[config.mk]
export PLATFORM = ihp-sg13g2
export DESIGN_NAME = program_loader
export DESIGN_NICKNAME = d
export VERILOG_FILES = /design/src/rtl/loader_pkg.sv /design/src/rtl/loader_checksum.sv /design/src/rtl/program_loader.sv
export SDC_FILE = /design/constraint.sdc
export NUM_CORES = 1
export LEC_CHECK = 0
export BUFFER_PORTS_ARGS = -buffer_cell sg13g2_buf_4
export CAP_MARGIN = 20
export CORE_UTILIZATION = 50
export CTS_CLUSTER_SIZE = 5
export DETAILED_ROUTE_END_ITERATION = 10
export GPL_TIMING_DRIVEN = 1
export HOLD_SLACK_MARGIN = 0.1
export PLACE_DENSITY = 0.78
export SETUP_SLACK_MARGIN = 0.4
export SLEW_MARGIN = 15
export SYNTH_ARGS = -nofsm -noshare
export SYNTH_HDL_FRONTEND = slang
export SYNTH_HIERARCHICAL = 1
export SYNTH_SLANG_ARGS = --single-unit
[constraint.sdc]
create_clock -name Clk -period 2 [get_ports Clk]
set_clock_uncertainty 0.05 [all_clocks]
set_input_delay 0.1 -clock Clk [delete_from_list [all_inputs] [get_ports Clk]]
set_output_delay 0.1 -clock Clk [all_outputs]
set_load 0.02 [all_outputs]
[src/rtl/loader_pkg.sv]
// Shared types and default sizes for the program loader and its checksum unit.
package loader_pkg;

  localparam int LOADER_DATA_W    = 16;
  localparam int LOADER_ADDR_W    = 7;
  localparam int LOADER_MEM_DEPTH = 128;

  typedef enum logic [2:0] {
    ST_IDLE   = 3'd0,
    ST_HEADER = 3'd1,
    ST_LOAD   = 3'd2,
    ST_CHECK  = 3'd3,
    ST_DONE   = 3'd4,
    ST_ERROR  = 3'd5
  } loader_state_t;

endpackage

[src/rtl/loader_checksum.sv]
// Running sum of program words, modulo 2^DATA_W, used to validate the trailing checksum word.
module loader_checksum
  import loader_pkg::*;
#(
  parameter int DATA_W = LOADER_DATA_W
) (
  input  logic              Clk,
  input  logic              Reset,
  input  logic              clr,
  input  logic              add_en,
  input  logic [DATA_W-1:0] add_data,
  output logic [DATA_W-1:0] sum
);

  logic [DATA_W-1:0] sum_r;

  // Accumulator register; a session clear takes priority over an add
  always_ff @(posedge Clk or negedge Reset) begin
    if (!Reset) begin
      sum_r <= {DATA_W{1'b0}};
    end else if (clr) begin
      sum_r <= {DATA_W{1'b0}};
    end else if (add_en) begin
      sum_r <= sum_r + add_data;
    end else begin
      sum_r <= sum_r;
    end
  end

  assign sum = sum_r;

endmodule

[src/rtl/program_loader.sv]
// Streams a length-prefixed, checksummed program into instruction memory and
// releases the processor only after the checksum matches.
module program_loader
  import loader_pkg::*;
#(
  parameter int DATA_W    = LOADER_DATA_W,
  parameter int ADDR_W    = LOADER_ADDR_W,
  parameter int MEM_DEPTH = LOADER_MEM_DEPTH
) (
  input  logic              Clk,
  input  logic              Reset,
  input  logic              Start,
  input  logic              In_Valid,
  input  logic [DATA_W-1:0] In_Data,
  output logic              In_Ready,
  output logic              Mem_Wr,
  output logic [ADDR_W-1:0] Mem_Addr,
  output logic [DATA_W-1:0] Mem_Data,
  output logic              Proc_Run,
  output logic              Done,
  output logic              Error,
  output logic [ADDR_W:0]   Word_Count
);

  loader_state_t     state_r, state_nxt_s;
  logic [ADDR_W:0]   n_r, word_count_r;
  logic [ADDR_W-1:0] mem_addr_r;
  logic [DATA_W-1:0] mem_data_r, sum_s;
  logic              ready_r, mem_wr_r, run_r, done_r, error_r;
  logic              accept_s, len_ok_s, last_word_s;
  logic              session_start_s, hdr_take_s, load_take_s;

  assign accept_s    = In_Valid & ready_r;
  assign len_ok_s    = (In_Data != {DATA_W{1'b0}}) && (In_Data <= DATA_W'(MEM_DEPTH));
  assign last_word_s = ((word_count_r + {{ADDR_W{1'b0}}, 1'b1}) == n_r);

  // Next-state logic and the per-cycle datapath strobes
  always_comb begin
    state_nxt_s     = state_r;
    session_start_s = 1'b0;
    hdr_take_s      = 1'b0;
    load_take_s     = 1'b0;
    case (state_r)
      ST_IDLE, ST_DONE, ST_ERROR: begin
        if (Start) begin
          state_nxt_s     = ST_HEADER;
          session_start_s = 1'b1;
        end else begin
          state_nxt_s = state_r;
        end
      end
      ST_HEADER: begin
        if (accept_s) begin
          if (len_ok_s) begin
            state_nxt_s = ST_LOAD;
            hdr_take_s  = 1'b1;
          end else begin
            state_nxt_s = ST_ERROR;
          end
        end else begin
          state_nxt_s = ST_HEADER;
        end
      end
      ST_LOAD: begin
        if (accept_s) begin
          load_take_s = 1'b1;
          if (last_word_s) begin
            state_nxt_s = ST_CHECK;
          end else begin
            state_nxt_s = ST_LOAD;
          end
        end else begin
          state_nxt_s = ST_LOAD;
        end
      end
      ST_CHECK: begin
        if (accept_s) begin
          if (In_Data == sum_s) begin
            state_nxt_s = ST_DONE;
          end else begin
            state_nxt_s = ST_ERROR;
          end
        end else begin
          state_nxt_s = ST_CHECK;
        end
      end
      default: begin
        state_nxt_s = ST_IDLE;
      end
    endcase
  end

  // State register; status flags are registered from the next state so they track it exactly
  always_ff @(posedge Clk or negedge Reset) begin
    if (!Reset) begin
      state_r <= ST_IDLE;
      ready_r <= 1'b0;
      run_r   <= 1'b0;
      done_r  <= 1'b0;
      error_r <= 1'b0;
    end else begin
      state_r <= state_nxt_s;
      ready_r <= (state_nxt_s == ST_HEADER) || (state_nxt_s == ST_LOAD) ||
                 (state_nxt_s == ST_CHECK);
      run_r   <= (state_nxt_s == ST_DONE);
      done_r  <= (state_nxt_s == ST_DONE);
      error_r <= (state_nxt_s == ST_ERROR);
    end
  end

  // Memory write port, word counter and stored program length
  always_ff @(posedge Clk or negedge Reset) begin
    if (!Reset) begin
      n_r          <= {(ADDR_W+1){1'b0}};
      word_count_r <= {(ADDR_W+1){1'b0}};
      mem_addr_r   <= {ADDR_W{1'b0}};
      mem_data_r   <= {DATA_W{1'b0}};
      mem_wr_r     <= 1'b0;
    end else begin
      mem_wr_r <= load_take_s;
      if (session_start_s) begin
        word_count_r <= {(ADDR_W+1){1'b0}};
        mem_addr_r   <= {ADDR_W{1'b0}};
      end else if (load_take_s) begin
        // The count before increment is the address of the word being written
        word_count_r <= word_count_r + {{ADDR_W{1'b0}}, 1'b1};
        mem_addr_r   <= word_count_r[ADDR_W-1:0];
        mem_data_r   <= In_Data;
      end else begin
        word_count_r <= word_count_r;
        mem_addr_r   <= mem_addr_r;
        mem_data_r   <= mem_data_r;
      end
      if (hdr_take_s) begin
        n_r <= In_Data[ADDR_W:0];
      end else begin
        n_r <= n_r;
      end
    end
  end

  loader_checksum #(.DATA_W(DATA_W)) u_checksum (
    .Clk      (Clk),
    .Reset    (Reset),
    .clr      (session_start_s),
    .add_en   (load_take_s),
    .add_data (In_Data),
    .sum      (sum_s)
  );

  assign In_Ready   = ready_r;
  assign Mem_Wr     = mem_wr_r;
  assign Mem_Addr   = mem_addr_r;
  assign Mem_Data   = mem_data_r;
  assign Proc_Run   = run_r;
  assign Done       = done_r;
  assign Error      = error_r;
  assign Word_Count = word_count_r;

endmodule
==> qor.csv, run 1 <==
stage,metric,value,unit
global_route,grt_pass1_wl,22.4,mm
worst_setup_path,required,2.17,ns
layout,final_cells,564,
detailed_routing,drt-metal2-wl,7.46,mm
detailed_routing,num_vias,3505,
synth,syn-instance-count,411,
layout,drive_gt1_frac,0.188,
detailed_routing,drtIter0Drc,342,
global_route,grt_usage,0.0873,
worst_setup_path,cp-endpoint,u_checksum/sum[15],
layout,diodes,0,
worst_setup_path,r2r_setup_slack,0.24,ns
synth,avgSynthCellArea,16.4,sq um
detailed_routing,top_layer_used,Metal4,
detailed_routing,detail-route-antenna-nets,0,
place,place_hpwl,10.0,mm
floorplan,num_io_pins,56,
timing,hold_viol,0,
pwr,leakagePower,338,nW
timing,worst_pin_slew,0.287,ns
synth,ys_seq_elements,62,
cts,numClockSinks,62,
worst_setup_path,timing.rr.end,u_checksum/sum[15],
floorplan,tap_cells,0,
worst_setup_path,ff2ff_path_depth,11,
global_route,grt_pass1_vias,3459,
worst_setup_path,critPathKind,register to register,
layout,final_cell_area,0.00874,sq mm
timing,period_share,0.879,
worst_setup_path,end_kind,register,
cts,cts_made_buffers,17,
synth,yosysSeqAreaShare,0.451,
pwr,p_per_area,366,mW/mm^2
synth,yosysWarnings,4,
detailed_routing,vias_per_cell,6.21,
cts,cts.path.max_buffers,2,
timing,clock.fmax,0.569,GHz
timing,timing.slew.headroom,0.886,
place,gp_congestion,0.466,
timing,drv_fanout,1,
timing,period_needed,1.76,ns
cts,cts_tree,done,
detailed_routing,dr.pass1.iters,4,
floorplan,die_w,151,microns
cts,clk_latency,0.34,ns
pwr,vdd_drop_max,12900,uV
run_status,status,"complete, but fails checks",
floorplan,die_area,0.0228,sq mm
synth,synth_area,0.00673,sq mm
global_route,antenna_found_initial,0,
timing,rsz0062_at_grt,true,
synth,yosysUniqueCellTypes,34,
layout,final_cell_mix,"buf_1 (60), buf_4 (58), dfrbpq_1 (54)",
floorplan,initial_core_util,0.513,
place,io_buffers,55,
run_status,violations,fanout limit,
layout,syn2layout_area_growth,29.8,%
floorplan,fp-row-count,30,
worst_setup_path,reg2reg_from,u_checksum/sum[8],
cts,clkTransAtPathRegs,0.03,ns
layout,final_common_cell,buf_1,
timing,setup_tns,0,ns
hold_path,hold_class,input pin to register,
detailed_routing,drc,0,
floorplan,die_y,151,microns
layout,layout.nets,571,
place,dp_cells,487,
worst_setup_path,start_kind,register,
worst_setup_path,worstSetupStartpoint,u_checksum/sum[8],
synth,syn_nets,431,
timing,slew_violations,0,
detailed_routing,wl_metal3,5.88,mm
worst_setup_path,cp.arrival,1.93,ns
timing,setup_viol,0,
detailed_routing,wl_metal4,701,microns
global_route,grt_max_degree,17,
worst_setup_path,path_max_fanout,8,
cts,cts_root_buf,buf_4,
place,placed_area,0.00765,sq mm
flow_run,cap_violations,0,
global_route,grt_overflow,0,
detailed_routing,drt_wl_total,14.0,mm
floorplan,core,0.0131,sq mm
cts,ctsHtreeMaxLevel,4,
detailed_routing,drt-wirelength-per-cell,24.9,microns
report_power, final:
part / switching, W / total [W] / internal [W]
clock network: 0.000391 / 0.00107 / 0.000678
logic: 0.000205 / 0.000354 / 0.000149
registers: 0.0000297 / 0.00177 / 0.00174
synthesized netlist by cell type:
| master | instances | share of area |
|---|---|---|
| nor3_1 | 9 | 0.012 |
| buf_1 | 8 | 0.0086 |
| a21o_1 | 6 | 0.011 |
| o21ai_1 | 41 | 0.055 |
| nor2_1 | 35 | 0.038 |
| a21oi_1 | 10 | 0.013 |
| nor3_2 | 1 | 0.0024 |
| nand4_1 | 11 | 0.018 |
| nand2b_1 | 5 | 0.0067 |
| nand3b_1 | 5 | 0.0094 |
| and3_1 | 4 | 0.0075 |
| buf_2 | 2 | 0.0027 |
| or2_1 | 4 | 0.0054 |
| and4_2 | 1 | 0.0024 |
| nor4_1 | 5 | 0.0081 |
| a21oi_2 | 1 | 0.0022 |
| mux2_1 | 26 | 0.070 |
| buf_16 | 1 | 0.0067 |
| buf_4 | 1 | 0.0022 |
| and2_1 | 5 | 0.0067 |
| inv_1 | 24 | 0.019 |
| nand2_1 | 36 | 0.039 |
| xnor2_1 | 40 | 0.086 |
| a22oi_1 | 9 | 0.015 |
| nor4_2 | 1 | 0.0032 |
| and4_1 | 2 | 0.0043 |
| or3_1 | 5 | 0.0094 |
| or4_1 | 1 | 0.0022 |
| xor2_1 | 13 | 0.028 |
| nand3_1 | 28 | 0.038 |
| a221oi_1 | 4 | 0.0086 |
| dfrbpq_1 | 62 | 0.45 |
| nand2_2 | 1 | 0.0016 |
| nor2b_1 | 4 | 0.0054 |
cells by family (layout without fill, tap and decap cells):
kind of cell / after synthesis / after routing / share of synthesized area
AOI/OAI and AO/OA: 71 / 71 / 0.105
xor gates and xnor gates: 53 / 53 / 0.114
buffers and inverters: 36 / 189 / 0.0396
DFF: 62 / 62 / 0.451
muxes: 26 / 26 / 0.0701
and+or+nand+nor: 163 / 163 / 0.219
state kept, by name, summed over array words and instances, names as in the netlist, 3 cells and up:
signal	cells
Mem_Data	16
state_r	3
u_checksum/sum	16
Word_Count	8
n_r	8
Mem_Addr	7
layout make-up:
class	instances	area, sq um
Timing Repair Buffer	133	1580
Clock inverter	2	10.9
Sequential cell	62	3050
Clock buffer	30	486
Fill cell	625	4380
Multi-Input combinational cell	313	3470
Inverter	24	132
how the worst min path moves through the flow:
stage                     start           to  cells past startpoint
global placement    Mem_Addr[5]  Mem_Addr[5]                      2
detailed placement  Mem_Data[7]  Mem_Data[7]                      2
CTS                  In_Data[8]   state_r[1]                      5
finish               In_Data[9]   state_r[1]                      5
floorplan                 Reset         Done                      0
global route         In_Data[8]   state_r[1]                      5
critical path, cell delays in order (launching register included):
cell and delay (ns):
dfrbpq_2 0.21, a22oi_1 0.17, o21ai_1 0.11, a22oi_1 0.13, and2_2 0.16, nand4_1 0.14
nand4_1 0.08, buf_4 0.11, a21oi_1 0.05, nor3_2 0.11, mux2_1 0.18, mux2_1 0.14
metal layers:
layer,vias up,global-route usage
Metal1,1770,-
Metal2,1608,0.232
Metal4,0,0.00365
Metal5,-,0
Metal3,127,0.126
per-stage QoR:
| step | setup slack (ns) | power, W | util | hold slack [ns] |
|---|---|---|---|---|
| final | 0.242 | 0.00320 | 0.666 | 0.122 |
| after global routing | 0.161 | 0.00331 | 0.666 | 0.134 |
| after CTS | 0.306 | 0.00321 | 0.659 | 0.108 |
| after detailed placement | 0.0486 | 0.00211 | 0.583 | 0.229 |
| after global placement | 0.199 | 0.00210 | 0.583 | 0.228 |
| after floorplan | 0.405 | 0.00196 | - | 0.147 |
repair_timing:
action                                  4_1_cts  5_1_grt
setup buffers                                17        7
endpoints found under the hold margin        49        0
pin swaps                                    16        9
hold buffers                                 21        0
endpoints found under the setup margin       15       37
resized for setup                             4       14
Note: power is estimated with default switching activity, not from simulation.
==> run 2: changes to the inputs <==
--- a/config.mk
+++ b/config.mk
@@ -7,15 +7,14 @@
 export LEC_CHECK = 0
 export BUFFER_PORTS_ARGS = -buffer_cell sg13g2_buf_4
 export CAP_MARGIN = 20
-export CORE_UTILIZATION = 50
+export CORE_UTILIZATION = 39
 export CTS_CLUSTER_SIZE = 5
 export DETAILED_ROUTE_END_ITERATION = 10
 export GPL_TIMING_DRIVEN = 1
 export HOLD_SLACK_MARGIN = 0.1
-export PLACE_DENSITY = 0.78
+export PLACE_DENSITY = 0.64
 export SETUP_SLACK_MARGIN = 0.4
 export SLEW_MARGIN = 15
 export SYNTH_ARGS = -nofsm -noshare
 export SYNTH_HDL_FRONTEND = slang
-export SYNTH_HIERARCHICAL = 1
 export SYNTH_SLANG_ARGS = --single-unit
==> run 2 against run 1 <==
The run still ends with fanout limit unresolved; sequential power about the same; count of clock-buffer cells in the layout is 13 lower; combinational power down 15%; setup slack gained 0.17 ns; global-route usage is 2.0 points lower; die area grew 29%; hold slack improved by 0.0064 ns; flip-flop and latch count is the same; synthesized area rose by 7.8%; critical path depth did not move.
==> qor.csv, run 2 <==
stage,metric,value,unit
run_status,status,"complete, but fails checks",
run_status,violations,fanout limit,
cts,numClockSinks,62,
layout,final_cell_mix,"buf_1 (69), dfrbpq_1 (54), o21ai_1 (53), buf_4 (53), nand2_1 (34)",
detailed_routing,detail-route-antenna-nets,0,
pwr,vdd_drop_max,19200,uV
worst_setup_path,ff2ff_path_depth,11,
cts,cts_made_buffers,17,
pwr,total_power,0.00302,W
cts,clkTransAtPathRegs,0.03,ns
place,io_buffers,55,
cts,cts_tree,done,
synth,synth.most_common_cell,dfrbpq_1,
detailed_routing,drt-metal2-wl,7.87,mm
cts,ctsHtreeMaxLevel,4,
floorplan,initial_core_util,0.404,
timing,period_needed,1.59,ns
detailed_routing,wl_metal3,6.33,mm
floorplan,core,0.0180,sq mm
place,gp_congestion,0.474,
global_route,grt_overflow,0,
floorplan,fp-row-count,35,
timing,timing.slew.headroom,0.902,
hold_path,hold_class,input pin to register,
worst_setup_path,slowest_delay,0.19,ns
worst_setup_path,critPathBufInv,2,
floorplan,die_w,171,microns
synth,ys_seq_elements,62,
timing,rsz0062_at_grt,true,
synth,yosysSeqAreaShare,0.419,
global_route,grt_max_degree,17,
global_route,grt_pass1_vias,3524,
global_route,grt_pass1_wl,22.6,mm
synth,netlist.area_leader.share,0.419,
cts,cts.path.max_buffers,2,
worst_setup_path,worstSetupStartpoint,u_checksum.sum[2],
worst_setup_path,end_kind,register,
timing,period_share,0.795,
detailed_routing,vias_per_cell,6.14,
timing,setup_viol,0,
worst_setup_path,start_kind,register,
worst_setup_path,r2r_setup_slack,0.41,ns
worst_setup_path,cp.arrival,1.75,ns
synth,synth_area,0.00725,sq mm
synth,syn_nets,479,
synth,avgSynthCellArea,15.8,sq um
timing,whs,0.128,ns
synth,syn-instance-count,459,
layout,register_area,0.00305,sq mm
worst_setup_path,cp_cell_sequence,or2_1 > and2_1 > o21ai_1 > buf_1 > a21oi_2 > a221oi_1 > buf_2 > nand3_1 > a21oi_2 > xor2_1 > o21ai_1,
timing,worst_pin_slew,0.246,ns
layout,layout.nets,606,
synth,ys.flop_type,dfrbpq_1,
synth,ys_top_cells_by_count,"dfrbpq_1 (62), o21ai_1 (53), a21oi_1 (35), nand2_1 (35), nor2_1 (28)",
detailed_routing,wl_metal4,416,microns
worst_setup_path,cp-endpoint,u_checksum.sum[15],
worst_setup_path,path_max_fanout,6,
worst_setup_path,required,2.16,ns
timing,setup_tns,0,ns
worst_setup_path,timing.rr.end,u_checksum.sum[15],
detailed_routing,num_vias,3600,
worst_setup_path,path_depth,11,
worst_setup_path,crit_family,compound AO/OA/AOI/OAI gates,
global_route,antenna_found_initial,0,
cts,clk_latency,0.33,ns
cts,cts_root_buf,buf_4,
floorplan,die_y,171,microns
layout,syn2layout_area_growth,22.1,%
floorplan,num_io_pins,56,
global_route,grt_usage,0.0675,
detailed_routing,drc,0,
timing,slew_violations,0,
layout,drive_gt1_frac,0.193,
synth,synth.area.top_cells,"dfrbpq_1 (42%), o21ai_1 (6.6%), mux2_1 (5.8%)",
flow_run,cap_violations,0,
synth,yosysWarnings,1,
timing,hold_viol,0,
worst_setup_path,critPathKind,register to register,
detailed_routing,drtIter0Drc,234,
place,place_hpwl,10.7,mm
synth,yosysUniqueCellTypes,36,
timing,drv_fanout,1,
worst_setup_path,reg2reg_from,u_checksum.sum[2],
floorplan,tap_cells,0,
pwr,p_per_area,341,mW/mm^2
layout,multiInputGateArea,0.00354,sq mm
detailed_routing,drt-wirelength-per-cell,24.9,microns
floorplan,die_area,0.0294,sq mm
worst_setup_path,cp_slowest_cell,dfrbpq_2,
detailed_routing,drt_wl_total,14.6,mm
pwr,leakagePower,628,nW
synth,yosys.area.top_type,dfrbpq_1,
layout,final_common_cell,buf_1,
timing,clock.fmax,0.629,GHz
detailed_routing,dr.pass1.iters,4,
layout,fill_cells,1056,
layout,diodes,0,
==> run 2: worst min path at each step <==
| stage | startpoint | endpoint | slack (ns) | depth (start not counted) |
|---|---|---|---|---|
| after floorplan | Reset | Done | 0.15 | 0 |
| after global placement | Mem_Data[7] | Mem_Data[7] | 0.23 | 2 |
| after detailed placement | Mem_Addr[3] | Mem_Addr[3] | 0.23 | 2 |
| after CTS | In_Data[4] | u_checksum.sum[5] | 0.18 | 6 |
| after global routing | In_Data[0] | n_r[0] | 0.11 | 3 |
| final | In_Data[0] | n_r[0] | 0.13 | 3 |
==> run 2: report_power, final <==
part | switching (W) | internal [W] | total (W)
registers | 0.0000317 | 0.00172 | 0.00176
logic | 0.000170 | 0.000133 | 0.000302
clock network | 0.000356 | 0.000604 | 0.000961
==> run 2: routing by layer <==
| layer | part of all wire | vias to the layer above | GRT usage |
|---|---|---|---|
| Metal2 | 0.54 | 1636 | 0.167 |
| Metal1 | - | 1871 | - |
| Metal3 | 0.43 | 93 | 0.109 |
| Metal5 | 0 | - | 0 |
| Metal4 | 0.028 | 0 | 0 |
==> run 2: worst min-delay path, stage by stage <==
cell and delay [ns]:
dlygate4sd2_1 0.18, buf_8 0.08, mux2_1 0.08
==> run 2: through the flow <==
stage	setup WS [ns]	instance area [sq um]	utilization	cells
final	0.409	8860	0.493	586
after global routing	0.305	8860	0.493	586
after CTS	0.393	8540	0.475	554
after detailed placement	0.230	7710	0.429	505
after global placement	0.309	7710	0.429	505
after floorplan	0.475	7250	-	459
==> run 2: cell families after synthesis <==
group                     Yosys count  share of synthesized area
and+or+nand+nor                   165                      0.210
AOI/OAI and AO/OA                 109                      0.147
buffers and inverters              67                      0.101
DFF                                62                      0.419
xor gates and xnor gates           33                     0.0661
muxes                              23                     0.0575
==> run 2: repair_timing <==
item	4_1_cts	5_1_grt
gates resized for setup	5	20
endpoints found under the setup margin	5	20
endpoints found under the hold margin	48	0
pin swaps	6	30
setup buffers	9	32
hold buffers	21	0
==> run 2: final cells by class <==
class,instances,area share
clock buffers,17,0.0442
clock inverters,2,0.00123
repair buffers,154,0.197
multi-input cells,330,0.400
inverters,21,0.0131
flip-flops and latches,62,0.345
==> run 3: changes to the inputs <==
==> constraint.sdc (replaced) <==
create_clock -name Clk -period 1.6 [get_ports Clk]
set_clock_uncertainty 0.05 [all_clocks]
set_input_delay 0.08 -clock Clk [delete_from_list [all_inputs] [get_ports Clk]]
set_output_delay 0.08 -clock Clk [all_outputs]
set_load 0.02 [all_outputs]
==> run 3 against run 2 <==
The flow finishes with violations (fanout limit, setup timing); final area rose by 8.2%; largest power group unchanged; utilization rose by 4.0 points; critical path type unchanged; hold slack got worse by 0.062 ns; first-iteration DRC count rose by 9.4%; cell count rose by 6.5%; critical path depth fell by 1; count of clock-buffer cells in the layout rose by 9; die area did not move.
==> qor.csv, run 3 (synthesis results as in run 2) <==
stage,metric,value,unit
worst_setup_path,r2r_setup_slack,-0.07,ns
place,io_buffers,55,
worst_setup_path,cp.arrival,1.84,ns
global_route,grt_pass1_wl,24.0,mm
cts,clkTransAtPathRegs,0.03,ns
flow_run,cap_violations,0,
detailed_routing,vias_per_cell,6.05,
floorplan,die_y,171,microns
timing,timing.final.ws_setup,-0.0717,ns
cts,cts.path.max_buffers,2,
worst_setup_path,path_max_fanout,6,
global_route,grt_overflow,0,
detailed_routing,drtIter0Drc,256,
detailed_routing,num_vias,3773,
hold_path,min-delay-start,In_Data[11],
timing,setup_viol,3,
detailed_routing,dr.pass1.iters,4,
detailed_routing,wl_metal3,7.04,mm
cts,cts_tree,done,
floorplan,core,0.0180,sq mm
hold_path,whs_path_depth,5,
layout,diodes,0,
pwr,leakagePower,596,nW
detailed_routing,drt-metal2-wl,8.35,mm
worst_setup_path,cp_slowest_cell,dfrbpq_2,
detailed_routing,drt-wirelength-per-cell,25.7,microns
worst_setup_path,reg2reg_from,u_checksum.sum[4],
layout,fill_cells,998,
timing,timing.slew.headroom,0.907,
pwr,combPwrFrac,0.112,
place,gp_congestion,0.470,
cts,ctsHtreeMaxLevel,4,
hold_path,hold_class,input pin to register,
run_status,violations,"fanout limit, setup timing",
detailed_routing,drc,0,
floorplan,num_io_pins,56,
layout,final_cell_area,0.00958,sq mm
pwr,total_power,0.00392,W
pwr,p_sw,0.000744,W
worst_setup_path,critPathBufInv,1,
timing,whs,0.0658,ns
floorplan,die_area,0.0294,sq mm
timing,period_needed,1.67,ns
detailed_routing,detail-route-antenna-nets,0,
cts,cts_made_buffers,17,
floorplan,fp-row-count,35,
timing,clock.fmax,0.598,GHz
place,placed_area,0.00783,sq mm
worst_setup_path,cp_cell_sequence,and2_1 > nand3_1 > and4_1 > a21o_2 > a221oi_1 > buf_1 > nor3_2 > xor2_1 > a21o_1 > mux2_1,
timing,worst_pin_slew,0.234,ns
global_route,grt_pass1_vias,3691,
global_route,grt_usage,0.0725,
pwr,switching_share,0.190,
floorplan,die_w,171,microns
floorplan,tap_cells,0,
detailed_routing,wl_metal4,590,microns
layout,drive_gt1_frac,0.248,
worst_setup_path,slowest_delay,0.22,ns
worst_setup_path,end_kind,register,
global_route,grt_max_degree,17,
pwr,vdd_drop_max,7180,uV
global_route,antenna_found_initial,0,
layout,final_cell_mix,"buf_1 (87), buf_4 (57), o21ai_1 (53)",
timing,hold_viol,0,
pwr,p_per_area,409,mW/mm^2
cts,clk_latency,0.34,ns
timing,drv_fanout,1,
floorplan,initial_core_util,0.404,
layout,final_common_cell,buf_1,
pwr,seq_power_share,0.557,
worst_setup_path,critPathKind,register to register,
timing,slew_violations,0,
detailed_routing,drt_wl_total,16.0,mm
timing,rsz0062_at_grt,true,
cts,cts_root_buf,buf_4,
worst_setup_path,start_kind,register,
cts,ctsHoldBuffers,22,
timing,period_share,1.04,
worst_setup_path,ff2ff_path_depth,10,
run_status,status,"complete, but fails checks",
cts,numClockSinks,62,
pwr,pwr-share-clk,0.331,
worst_setup_path,required,1.77,ns
place,place_hpwl,10.9,mm
timing,setup_tns,-0.112,ns
worst_setup_path,crit_family,compound AO/OA/AOI/OAI gates,
worst_setup_path,timing.rr.end,u_checksum.sum[11],
place,post-place-ws,-0.0511,ns
layout,layout.nets,635,
hold_path,min_to,u_checksum.sum[14],
layout,syn2layout_area_growth,32.1,%
pwr,intPower,0.00318,W
-- run 3: power by group through the flow --
| stage | clock network (W) | logic, W | registers [W] |
|---|---|---|---|
| 2_1_floorplan | 0 | 0.000215 | 0.00221 |
| 3_3_place_gp | 0 | 0.000341 | 0.00220 |
| 3_5_place_dp | 0 | 0.000346 | 0.00220 |
| 4_1_cts | 0.00133 | 0.000408 | 0.00218 |
| 5_1_grt | 0.00140 | 0.000482 | 0.00219 |
| 6_report | 0.00130 | 0.000437 | 0.00218 |
-- run 3: worst min-delay path: stages --
cell	delay [ns]
buf_4	0.07
nand2_1	0.05
a21oi_2	0.09
a21oi_1	0.07
o21ai_1	0.06
-- run 3: cell type report --
cell class	instances	area, sq um	share of cell area
clock buffer	26	457	0.0477
clock inverter	2	10.9	0.00114
inverter	21	116	0.0121
multi-input combinational	330	3630	0.379
sequential	62	3060	0.320
timing repair buffer	183	2300	0.240
-- run 3: routing by layer --
layer	part of all wire	GRT usage	vias to the layer above
Metal5	0.0012	0	-
Metal4	0.037	0.00202	3
Metal3	0.44	0.116	111
Metal2	0.52	0.179	1713
Metal1	-	-	1946
-- run 3: worst max-delay path by stage --
stage,start,to,slack [ns],cells after the start
final,u_checksum.sum[4],u_checksum.sum[11],-0.07,10
after global routing,u_checksum.sum[4],u_checksum.sum[11],-0.1,10
after CTS,u_checksum.sum[1],u_checksum.sum[12],0.07,10
after detailed placement,u_checksum.sum[4],u_checksum.sum[11],-0.05,9
after global placement,In_Data[3],n_r[1],0.06,9
after floorplan,u_checksum.sum[7],u_checksum.sum[11],0.10,11
-- run 3: timing repair --
action | CTS | global route
setup endpoints to repair | 49 | 42
gates resized for setup | 36 | 46
pin swaps | 27 | 42
setup buffers | 27 | 30
hold endpoints to repair | 49 | 1
-- run 3: per-stage QoR --
stage,std cells,util
2_1_floorplan,459,-
3_3_place_gp,517,0.436
3_5_place_dp,517,0.436
4_1_cts,594,0.500
5_1_grt,624,0.533
6_report,624,0.533
